`src/rtl/uart_pkg.sv`:
```
// Shared UART definitions used by the transmit and receive paths.
// Frame width, default baud divisor and receiver FSM states.
package uart_pkg;

  localparam int DATA_BITS       = 8;
  localparam int CLK_PER_BIT_DEF = 87;

  typedef enum logic [2:0] {
    IDLE    = 3'd0,
    START   = 3'd1,
    DATA    = 3'd2,
    STOP    = 3'd3,
    WAIT_HI = 3'd4
  } uart_state_e;

endpackage

```
`src/rtl/uart_fifo.sv`:
```
// Synchronous show-ahead FIFO with count-based full/empty.
// Head word is forced to zero while empty.
module uart_fifo #(
  parameter int WIDTH = 8,
  parameter int DEPTH = 8,
  localparam int AW = $clog2(DEPTH),
  localparam int CW = AW + 1
) (
  input  logic             clk,
  input  logic             rst,
  input  logic             push,
  input  logic [WIDTH-1:0] wdata,
  input  logic             pop,
  output logic [WIDTH-1:0] rdata,
  output logic             full,
  output logic             empty,
  output logic [CW-1:0]    count
);

  logic [WIDTH-1:0] mem [DEPTH];
  logic [AW-1:0]    wr_ptr;
  logic [AW-1:0]    rd_ptr;
  logic             do_push;
  logic             do_pop;

  assign full    = (count == CW'(DEPTH));
  assign empty   = (count == '0);
  assign do_pop  = pop & ~empty;
  // A pop in the same cycle frees the slot a full-FIFO push needs.
  assign do_push = push & (~full | do_pop);
  assign rdata   = empty ? '0 : mem[rd_ptr];

  always_ff @(posedge clk) begin
    if (do_push) mem[wr_ptr] <= wdata;
  end

  always_ff @(posedge clk) begin
    if (rst) begin
      wr_ptr <= '0;
      rd_ptr <= '0;
      count  <= '0;
    end else begin
      if (do_push) wr_ptr <= wr_ptr + 1'b1;
      if (do_pop)  rd_ptr <= rd_ptr + 1'b1;
      unique case ({do_push, do_pop})
        2'b10:   count <= count + 1'b1;
        2'b01:   count <= count - 1'b1;
        default: count <= count;
      endcase
    end
  end

endmodule

```
`src/rtl/uart_rx_fifo.sv`:
```
// 8N1 UART receiver with 3-sample majority vote feeding a byte FIFO.
// Framing errors and FIFO overflows are reported as single-cycle pulses.
module uart_rx_fifo
  import uart_pkg::*;
#(
  parameter int CLK_PER_BIT = CLK_PER_BIT_DEF,
  parameter int FIFO_DEPTH  = 8,
  localparam int CW = $clog2(FIFO_DEPTH) + 1
) (
  input  logic                 clk,
  input  logic                 i_rst,
  input  logic                 i_rx,
  output logic [DATA_BITS-1:0] o_data,
  output logic                 o_valid,
  input  logic                 i_ready,
  output logic                 o_frame_err,
  output logic                 o_overflow,
  output logic [CW-1:0]        o_count
);

  localparam int CNT_W = $clog2(CLK_PER_BIT);
  localparam int BI_W  = $clog2(DATA_BITS);
  localparam int M     = CLK_PER_BIT / 2;

  localparam logic [CNT_W-1:0] C_LO  = CNT_W'(M - 1);
  localparam logic [CNT_W-1:0] C_MID = CNT_W'(M);
  localparam logic [CNT_W-1:0] C_HI  = CNT_W'(M + 1);
  localparam logic [CNT_W-1:0] C_END = CNT_W'(CLK_PER_BIT - 1);

  uart_state_e          state, state_n;
  logic [CNT_W-1:0]     clk_cnt, cnt_n;
  logic [BI_W-1:0]      bit_idx, bit_n;
  logic [DATA_BITS-1:0] shreg, sh_n;
  logic [DATA_BITS-1:0] push_data;
  logic                 rx_meta, rx_s, rx_prev;
  logic                 smp_a, smp_b, a_n, b_n;
  logic                 push_req, push_n;
  logic                 ferr_n;
  logic                 vote, at_hi, at_end;
  logic                 full, empty, pop;

  always_ff @(posedge clk) begin
    if (i_rst) begin
      rx_meta <= 1'b1;
      rx_s    <= 1'b1;
      rx_prev <= 1'b0;
    end else begin
      rx_meta <= i_rx;
      rx_s    <= rx_meta;
      rx_prev <= rx_s;
    end
  end

  assign vote   = (smp_a & smp_b) | (smp_a & rx_s) | (smp_b & rx_s);
  assign at_hi  = (clk_cnt == C_HI);
  assign at_end = (clk_cnt == C_END);

  always_comb begin
    state_n = state;
    cnt_n   = at_end ? '0 : clk_cnt + 1'b1;
    bit_n   = bit_idx;
    sh_n    = shreg;
    push_n  = 1'b0;
    ferr_n  = 1'b0;
    a_n     = (clk_cnt == C_LO)  ? rx_s : smp_a;
    b_n     = (clk_cnt == C_MID) ? rx_s : smp_b;
    unique case (state)
      IDLE: begin
        cnt_n = '0;
        if (rx_prev & ~rx_s) state_n = START;
      end
      START: begin
        if (at_hi && vote) begin
          state_n = IDLE;
        end else if (at_end) begin
          state_n = DATA;
          bit_n   = '0;
        end
      end
      DATA: begin
        if (at_hi) sh_n = {vote, shreg[DATA_BITS-1:1]};
        if (at_end) begin
          bit_n = bit_idx + 1'b1;
          if (bit_idx == BI_W'(DATA_BITS - 1)) state_n = STOP;
        end
      end
      STOP: begin
        // Leave mid-stop-bit so the next start edge is never missed.
        if (at_hi) begin
          if (vote) begin
            push_n  = 1'b1;
            state_n = IDLE;
          end else begin
            ferr_n  = 1'b1;
            state_n = WAIT_HI;
          end
        end
      end
      WAIT_HI: begin
        cnt_n = '0;
        if (rx_s) state_n = IDLE;
      end
      default: state_n = IDLE;
    endcase
  end

  always_ff @(posedge clk) begin
    if (i_rst) begin
      state       <= IDLE;
      clk_cnt     <= '0;
      bit_idx     <= '0;
      shreg       <= '0;
      smp_a       <= 1'b0;
      smp_b       <= 1'b0;
      push_req    <= 1'b0;
      push_data   <= '0;
      o_frame_err <= 1'b0;
    end else begin
      state       <= state_n;
      clk_cnt     <= cnt_n;
      bit_idx     <= bit_n;
      shreg       <= sh_n;
      smp_a       <= a_n;
      smp_b       <= b_n;
      push_req    <= push_n;
      o_frame_err <= ferr_n;
      if (push_n) push_data <= shreg;
    end
  end

  assign o_valid    = ~empty;
  assign pop        = o_valid & i_ready;
  assign o_overflow = push_req & full & ~pop;

  uart_fifo #(
    .WIDTH (DATA_BITS),
    .DEPTH (FIFO_DEPTH)
  ) u_fifo (
    .clk   (clk),
    .rst   (i_rst),
    .push  (push_req),
    .wdata (push_data),
    .pop   (pop),
    .rdata (o_data),
    .full  (full),
    .empty (empty),
    .count (o_count)
  );

endmodule
```
`config.mk`:
```
export PLATFORM = asap7
export DESIGN_NAME = uart_rx_fifo
export DESIGN_NICKNAME = d
export VERILOG_FILES = /design/src/rtl/uart_pkg.sv /design/src/rtl/uart_fifo.sv /design/src/rtl/uart_rx_fifo.sv
export SDC_FILE = /design/constraint.sdc
export NUM_CORES = 1
export LEC_CHECK = 0
export BUFFER_PORTS_ARGS = -buffer_cell BUFx2_ASAP7_75t_R
export CORE_ASPECT_RATIO = 1.1
export CORE_MARGIN = 1
export CORE_UTILIZATION = 55
export CORNER = WC
export DETAILED_ROUTE_END_ITERATION = 10
export GPL_ROUTABILITY_DRIVEN = 0
export HOLD_SLACK_MARGIN = 6.0
export PLACE_DENSITY = 0.79
export SLEW_MARGIN = 30
export SYNTH_ARGS = -nofsm -noshare
export SYNTH_HDL_FRONTEND = slang
export SYNTH_SLANG_ARGS = --single-unit
```
`constraint.sdc`:
```
# times in ps, capacitances in fF
create_clock -name clk -period 585 [get_ports clk]
set_input_delay 58.5 -clock clk [delete_from_list [all_inputs] [get_ports clk]]
set_output_delay 58.5 -clock clk [all_outputs]
set_load 0.5 [all_outputs]
```
==> flow_summary.ini, run 1 <==
[power_and_ir_drop]
vdd_drop_max_uv = 1970
power.density_nw_per_um2 = 5820
finalPower_uw = 494
p_leak_nw = 1170

[placed_design]
dp.cells = 680
hpwl_um = 912
dpl-instance-area_um2 = 78.5
place_ws_ps = 102
portBuffers = 18

[global_routing]
grt-ovfl-total = 0
grt_pass1_wl_um = 2180
grt_use_m2_pct = 19.6
grt_use_total_pct = 8.67
grt-busiest-layer = M2
grt_use_m4_pct = 2.42
grt_max_degree = 36
grt_pass1_vias = 4704
grt_util_m3_pct = 17.6

[yosys]
avgSynthCellArea_um2 = 0.128
synth_cells = 627
ys_types = 36
syn_nets = 632
synth_seq_area_share_pct = 41.2
synth_seq_cells = 113
mappedNetlistArea_um2 = 80.1
yosysWarnings = 1

[cells_and_area]
diodes = 0
multi_input_area_um2 = 38.0
final_area_um2 = 84.9
layout-drive-gt1-share_pct = 36.6
nFillCells = 692
fin_cells = 726
post-route-util_pct = 59.7
seq_area_um2 = 33.0
nets = 626
synthToLayoutAreaGrowth_pct = 6.05

[cts]
cts.sink_count = 113
clkTransAtPathRegs_ps = 20
cts-root-buf = BUFx4
clock_latency_ps = 121
ctsResizeCount = 0
htree_levels = 4
clock_path_buffers = 2
numCtsBuffers = 17
cts_tree = built

[route]
route.m4.wl_um = 102
routed_wl_um = 1330
dr.pass1.iters = 3
wl_m3_um = 676
avgRoutedWirePerCell_um = 1.83
first_iter_violations = 117
num_vias = 5025
route.detailed.drc = 0
drtAntennaViolNets = 0
viasPerCell = 6.92
wl_m2_um = 523

[worst_setup_path]
crit_type = reg2out
r2r-end = u_fifo.mem[1][0]$_DFFE_PP_
reg2reg_slack_ps = 98
crit_path_start_kind = flip-flop
critical_path_arrival_ps = 486
rr_startpoint = u_fifo.count[1]$_SDFFE_PP0P_
cp_max_fo = 10
end_kind = output port
reg2regPathDepth = 8
crit_required_ps = 527

[sta]
tns_ps = 0
hold_viol = 0
maxSlewViolCount = 0
worst_slack_ps = 40.8
setup_viol = 0
finalCritPeriodShare_pct = 93.0
whs_ps = 15.8
fmax_mhz = 1840
fin_crit_ps = 544
tightest_slew_ps = 207
rsz0062_at_grt = false
skew_ps = 7.59
slew_headroom_pct = 35.4

[min_path]
hold_path.class = in2reg
min_from = i_ready
hold_end = u_fifo.count[3]$_SDFFE_PP0P_
min_path_cells = 4

[die]
core_um2 = 142
die_y_um = 14.7
row_count = 46
start_util_pct = 56.3
io_pins = 19
dieArea_um2 = 198
die_w_um = 13.5

[flow_run]
cap_violations = 0

[outcome]
status = complete, no violations
[flip-flops by register name, summed over array words and instances (netlist names), named ones only]
signal / cells
u_fifo.mem: 64
rx_s: 1
rx_meta: 1
rx_prev: 1
state: 3
o_frame_err: 1
u_fifo.rd_ptr: 3
u_fifo.count: 4
push_data: 8
smp_a: 1
u_fifo.wr_ptr: 3
push_req: 1
smp_b: 1
bit_idx: 3
shreg: 8
clk_cnt: 7
[logic make-up after synthesis]
group                      Yosys count  synth area share, %
adders and majority gates            2                0.419
AOI/OAI and AO/OA                  138                 19.6
DFF                                113                 41.2
xor gates and xnor gates             6                 1.20
and+or+nand+nor                    236                 26.3
buffers and inverters              132                 11.3
[repair_timing]
item / CTS / global route
endpoints found under the hold margin: 4 / 0
setup buffers: 5 / 0
setup endpoints to repair: 8 / 0
hold buffers: 7 / 0
[cell usage after synthesis]
cell | number | area, µm²
AND2x2 | 48 | 4.20
AND3x1 | 36 | 3.15
AND3x2 | 1 | 0.102
AND4x1 | 4 | 0.408
AND4x2 | 1 | 0.117
AO21x1 | 5 | 0.437
AO221x1 | 1 | 0.146
AO32x1 | 1 | 0.117
AOI211x1 | 2 | 0.350
AOI21x1 | 32 | 3.73
AOI221x1 | 1 | 0.204
BUFx12f | 3 | 0.787
BUFx2 | 38 | 2.77
BUFx3 | 10 | 0.875
BUFx4f | 2 | 0.233
BUFx6f | 9 | 1.31
DFFHQNx1 | 113 | 33.0
FAx1 | 1 | 0.204
INVx1 | 69 | 3.02
INVx3 | 1 | 0.0729
MAJx2 | 1 | 0.131
NAND2x1 | 92 | 8.05
NAND2x2 | 1 | 0.146
NOR2x1 | 8 | 0.700
NOR2x2 | 2 | 0.292
OA211x2 | 53 | 6.18
OA21x2 | 39 | 3.98
OA31x2 | 1 | 0.219
OAI21x1 | 3 | 0.350
OR2x2 | 7 | 0.612
OR3x1 | 30 | 2.62
OR3x2 | 1 | 0.102
OR4x1 | 4 | 0.408
OR5x1 | 1 | 0.117
XNOR2x2 | 4 | 0.642
XOR2x2 | 2 | 0.321
[per-layer routing]
layer | up-vias | share of wire (%)
M2 | 2740 | 39
M7 | - | 0
M5 | 0 | 2.0
M6 | 0 | 0
M3 | 221 | 51
M1 | 2036 | -
M4 | 28 | 7.7
[critical path: stages, from the launching register on]
cell and delay (ps):
DFFHQNx3 102, BUFx2 71, NAND2x1 22, OA211x2 62, OR3x1 49, AND3x1 28, BUFx2 28
[final cells by class]
type                       instances  share of cell area [%]
multi-input combinational        382                    44.8
clock inverter                     1                  0.0859
timing repair buffer              37                    3.42
inverter                          70                    3.64
sequential                       113                    38.8
clock buffer                      31                    6.04
tap                               92                    3.16
[power by group]
part / internal (mW) / total (mW) / switching (mW)
Combinational: 0.0523 / 0.0972 / 0.0442
Clock: 0.135 / 0.204 / 0.0698
Sequential: 0.188 / 0.192 / 0.00405
Total: 0.374 / 0.494 / 0.118
[placed cells by master, fill, tap and decap left out, types with 2 or more instances in the layout]
master,instances
BUFx10,19
AO21x1,5
XOR2x2,2
OR3x1,30
OAI21x1,3
OA21x2,39
NAND2x1,92
NOR2x1,8
XNOR2x2,4
OR2x2,7
BUFx6f,2
INVx1,69
NOR2x2,2
INVx3,2
BUFx4f,9
AND4x1,4
AND2x2,48
BUFx2,36
AOI211x1,2
AOI21x1,32
AND3x1,36
OA211x2,53
DFFHQNx1,112
OR4x1,4
[how the worst max path moves through the flow]
stage	cells after the start	to
after global placement	6	o_data[1]
after global routing	6	o_data[5]
after detailed placement	6	o_data[1]
after floorplan	9	push_data[5]$_SDFFE_PP0P_
after CTS	6	o_data[5]
final	6	o_data[4]
No activity file was read; power rests on OpenSTA's default activity.
==> inputs of run 2 (changes only) <==
- BUFFER_PORTS_ARGS: -buffer_cell BUFx2_ASAP7_75t_R -> not set
- DONT_BUFFER_PORTS: not set -> 1
- PLACE_DENSITY: 0.79 -> 0.78
- SYNTH_HIERARCHICAL: not set -> 1
- SYNTH_MINIMUM_KEEP_SIZE: not set -> 0
==> flow_summary.ini, run 2 <==
[outcome]
status = complete, no violations

[sta]
finalCritPeriodShare_pct = 96.8
skew_ps = 7.94
whs_ps = 15.1
rsz0062_at_grt = false
fmax_mhz = 1770
tightest_slew_ps = 181
slew_headroom_pct = 43.6
maxSlewViolCount = 0
hold_viol = 0
setup_viol = 0
fin_crit_ps = 566
tns_ps = 0

[worst_setup_path]
cpPeakStageDelay_ps = 138
end_kind = output port
crit_slowest_cell = DFFHQNx3
crit_type = reg2out
critical_path_arrival_ps = 508
crit_family = flip-flops
crit_path_start_kind = flip-flop
cp_num_cells = 5
worstPathCellList = BUFx3 > NAND2x1 > OA211x2 > OR3x1 > AND3x1
reg2regPathDepth = 11
crit_required_ps = 527
cp_max_fo = 20
crit_buf_inv = 1

[power_and_ir_drop]
p_clk_share_pct = 50.2
power.density_nw_per_um2 = 4650
switching_share_pct = 20.0
p_sw_uw = 78.7
p_comb_share_pct = 3.1
p_seq_share_pct = 46.7
finalPower_uw = 394
vdd_drop_max_uv = 1390
p_int_uw = 314
p_leak_nw = 1160

[cells_and_area]
fin_cells = 747
final_cell_mix = DFFHQNx1 (112), INVx1 (102), AO21x1 (70)
top_register = u_fifo/mem
multi_input_area_um2 = 38.0
final_area_um2 = 84.7
nFillCells = 717
synthToLayoutAreaGrowth_pct = 5.47
layout-drive-gt1-share_pct = 25.3
largestRegisters = u_fifo/mem: 64 flops, push_data: 8 flops, shreg: 8 flops
seq_area_um2 = 33.0
layout_commonest_cell = DFFHQNx1
largest_reg_flops = 64
nets = 647
diodes = 0

[cts]
numCtsBuffers = 17
cts_setup_buffers = 0
cts_tree = built
cts.sink_count = 113
clock_path_buffers = 2
clkTransAtPathRegs_ps = 20
clock_latency_ps = 122
cts-root-buf = BUFx4
htree_levels = 4

[route]
wl_m2_um = 561
routed_wl_um = 1400
avgRoutedWirePerCell_um = 1.88
dr.pass1.iters = 4
drtAntennaViolNets = 0
route.m4.wl_um = 105
wl_m3_um = 716
route.detailed.drc = 0
num_vias = 5364
top_layer = M5
first_iter_violations = 103
viasPerCell = 7.18

[yosys]
synthXorXnorAreaFrac_pct = 0.599
synth_compound_area_share_pct = 20.3
syn_nets = 662
synth_top_flop_cell = DFFHQNx1
yosysMostFrequentCell = DFFHQNx1
async_flop_share_pct = 0
mappedNetlistArea_um2 = 80.3
synth_seq_area_share_pct = 41.0
yosys.area_share.simple_pct = 25.9
yosys-top-cells-area = DFFHQNx1 (41%), OA211x2 (8.6%), AO21x1 (7.6%)
yosysTopAreaCell = DFFHQNx1
synth_common_cells = DFFHQNx1 (113), INVx1 (103), AO21x1 (70)
synth_comb_area_leader = simple AND/OR/NAND/NOR gates
avgSynthCellArea_um2 = 0.122
synth_cells = 657
yosysWarnings = 33
synth_adder_area_share_pct = 0.418
synth_seq_cells = 113
synth_top_area_share_pct = 41.0
ys_types = 39

[placed_design]
hpwl_um = 961
dpl-instance-area_um2 = 79.1
portBuffers = 0
dp.cells = 708

[global_routing]
grt-ovfl-total = 0
grt_max_degree = 29
grt_use_total_pct = 9.17
grt_pass1_wl_um = 2320
grt_pass1_vias = 5026

[die]
io_pins = 19
row_count = 46
core_um2 = 142
die_w_um = 13.5
start_util_pct = 56.5
dieArea_um2 = 198
die_y_um = 14.7

[min_path]
hold_path.class = in2reg
min_path_cells = 3

[flow_run]
cap_violations = 0
==> run 2: cell count changes after synthesis, moves of 12 or more <==
cell,delta
OR4x1,+12
AND3x1,+25
NOR2x1,+15
AOI21x1,-31
INVx1,+34
NAND2x1,-41
AND2x2,-31
AO21x1,+65
OA21x2,-26
==> run 2: area by class of cell <==
cell class | instances | area share, %
timing repair buffer | 18 | 1.65
multi-input combinational | 387 | 44.8
inverter | 105 | 5.53
clock inverter | 3 | 0.258
sequential | 113 | 38.9
clock buffer | 29 | 5.63
tap | 92 | 3.17
==> run 2: worst paths after layout <==
kind	from	to	slack, ps
worst min-delay path	i_rst	state[1]$_SDFFE_PP0P_	15
worst min register to register	rx_meta$_SDFF_PP1_	rx_s$_SDFF_PP1_	70
worst max register to register	u_fifo/count[1]$_SDFFE_PP0P_	u_fifo/count[2]$_SDFFE_PP0P_	22
worst max-delay path	flip-flop	o_data[5]	19
==> run 2: tightest hold or removal path, cell delays in order <==
cell	delay (ps)
BUFx2	19
BUFx2	53
OAI22x1	24
==> run 2: layer usage <==
metal  global-route usage [%]  vias up
M1                          -     2176
M2                       20.6     2910
M3                       18.8      253
M4                       2.89       25
M5                       2.31        0
M6                          0        0
M7                          0        -
==> run 2: cell families after synthesis <==
kind of cell	Yosys count
xor+xnor	3
fa+ha+maj	2
flops	113
simple gates	227
compound gates	155
buf+inv	157
==> run 2: timing repair <==
action,4_1_cts,5_1_grt
endpoints found under the setup margin,0,3
endpoints found under the hold margin,17,6
hold buffers,6,1
gates resized for setup,0,1
==> run 2: through the flow <==
stage                     utilization (%)  setup slack, ps
after floorplan                         -             9.80
after global placement               55.7             36.6
after detailed placement             55.7             22.1
after CTS                            59.5             17.0
after global routing                 59.6             1.71
final                                59.6             18.7
==> run 2: power by group through the flow <==
stage          combinational, mW  sequential (mW)  clock [mW]
6_report                  0.0121            0.184       0.198
3_3_place_gp              0.0108            0.190           0
3_5_place_dp              0.0109            0.190           0
2_1_floorplan             0.0108            0.189           0
4_1_cts                   0.0119            0.184       0.199
5_1_grt                   0.0126            0.184       0.205
==> inputs of run 3 (changes only) <==
- SETUP_SLACK_MARGIN: not set -> 20.0
==> flow_summary.ini, run 3 (same netlist as run 2, synthesis figures left out) <==
[outcome]
status = complete, no violations

[placed_design]
place_ws_ps = 34.6
portBuffers = 0
dp.cells = 709
dpl-instance-area_um2 = 79.5
hpwl_um = 976

[sta]
tightest_slew_ps = 177
whs_ps = 16.9
worst_slack_ps = 30.8
fmax_mhz = 1800
rsz0062_at_grt = false
finalCritPeriodShare_pct = 94.7
maxSlewViolCount = 0
slew_headroom_pct = 44.7
setup_viol = 0
hold_viol = 0
tns_ps = 0
skew_ps = 7.37
fin_crit_ps = 554

[power_and_ir_drop]
p_int_uw = 329
power.density_nw_per_um2 = 4760
p_leak_nw = 1190
vdd_drop_max_uv = 1700
p_seq_share_pct = 45.1
p_comb_share_pct = 3.0
switching_share_pct = 19.1
p_clk_share_pct = 51.8
p_sw_uw = 77.8

[cells_and_area]
final_area_um2 = 85.7
nets = 653
largest_reg_flops = 64
seq_area_um2 = 33.0
fin_cells = 752
layout_commonest_cell = DFFHQNx1
diodes = 0
nFillCells = 682
synthToLayoutAreaGrowth_pct = 6.77
multi_input_area_um2 = 38.0
final_cell_mix = DFFHQNx1 (112), INVx1 (102), AO21x1 (70)
top_register = u_fifo/mem
layout-drive-gt1-share_pct = 25.9
largestRegisters = u_fifo/mem: 64 flops, push_data: 8 flops, shreg: 8 flops

[die]
core_um2 = 142
row_count = 46
die_w_um = 13.5
dieArea_um2 = 198
die_y_um = 14.7
io_pins = 19
start_util_pct = 56.5

[route]
viasPerCell = 7.31
avgRoutedWirePerCell_um = 1.93
route.detailed.drc = 0
dr.pass1.iters = 4
drtAntennaViolNets = 0
first_iter_violations = 180
num_vias = 5496
routed_wl_um = 1450

[worst_setup_path]
crit_path_start_kind = flip-flop
crit_required_ps = 697
critical_path_arrival_ps = 666
end_kind = flip-flop
cp_max_fo = 7
crit_type = reg2reg
reg2reg_slack_ps = 31

[global_routing]
grt_use_total_pct = 9.23
grt_use_m4_pct = 2.64
grt_use_m2_pct = 20.6
grt_pass1_vias = 4960
grt_max_degree = 23
grt_util_m3_pct = 19.0
grt-ovfl-total = 0
grt_pass1_wl_um = 2310
grt-busiest-layer = M2

[cts]
ctsResizeCount = 0
clkTransAtPathRegs_ps = 20
cts.sink_count = 113
htree_levels = 4
cts_tree = built
cts-root-buf = BUFx4
clock_path_buffers = 2
clock_latency_ps = 121
numCtsBuffers = 17

[flow_run]
cap_violations = 0

[min_path]
hold_path.class = in2reg
[run 3: cell count changes in the layout (fill, tap and decap cells not counted), sizes merged]
cell  previous run  this run
INV            108       106
BUF             47        54
[run 3: cell type report]
| type | count | area share [%] |
|---|---|---|
| well taps | 92 | 3.13 |
| flip-flops and latches | 113 | 38.5 |
| multi-input cells | 387 | 44.3 |
| clock inverters | 1 | 0.0850 |
| clock buffers | 30 | 6.12 |
| repair buffers | 24 | 2.40 |
| inverters | 105 | 5.46 |
[run 3: metal layers]
metal  share of wire [%]  vias to the layer above  routed length, µm
M1                     -                     2187                  -
M2                    38                     2986                555
M3                    51                      302                741
M4                   9.1                       21                132
M5                   1.7                        0                 24
M6                     0                        0                  0
M7                     0                        -                  0
[run 3: power groups by stage]
stage	Sequential [mW]	Clock, mW	Combinational [mW]
finish	0.184	0.211	0.0124
CTS	0.184	0.212	0.0123
detailed placement	0.190	0	0.0113
floorplan	0.189	0	0.0108
global route	0.184	0.219	0.0129
global placement	0.190	0	0.0108
[run 3: critical path: stages (launching register included)]
cell      delay [ps]
DFFHQNx1          98
AND3x4            57
NAND2x2           21
INVx5             19
INVx2             14
AND2x4            33
OA211x2           71
FAx1              55
INVx1             24
OR4x1             70
AND5x1            44
AO21x2            38
[run 3: path summary, 6_finish.rpt]
| kind | cells past startpoint | end | start |
|---|---|---|---|
| max reg2reg | 11 | u_fifo/count[2]$_SDFFE_PP0P_ | u_fifo/count[1]$_SDFFE_PP0P_ |
| max | 11 | u_fifo/count[2]$_SDFFE_PP0P_ | u_fifo/count[1]$_SDFFE_PP0P_ |
| min reg2reg | 1 | rx_s$_SDFF_PP1_ | rx_meta$_SDFF_PP1_ |
| min | 3 | state[1]$_SDFFE_PP0P_ | i_rst |
[run 3: per-stage QoR]
stage          power, mW  util [%]
2_1_floorplan      0.200         -
3_3_place_gp       0.200      55.7
3_5_place_dp       0.201      55.9
4_1_cts            0.409      60.0
5_1_grt            0.416      60.3
6_report           0.408      60.3
[run 3: timing repair]
item | CTS | global route
hold endpoints to repair | 23 | 0
setup buffers | 1 | 5
pin swaps | 0 | 2
setup endpoints to repair | 6 | 2
hold buffers | 6 | 0
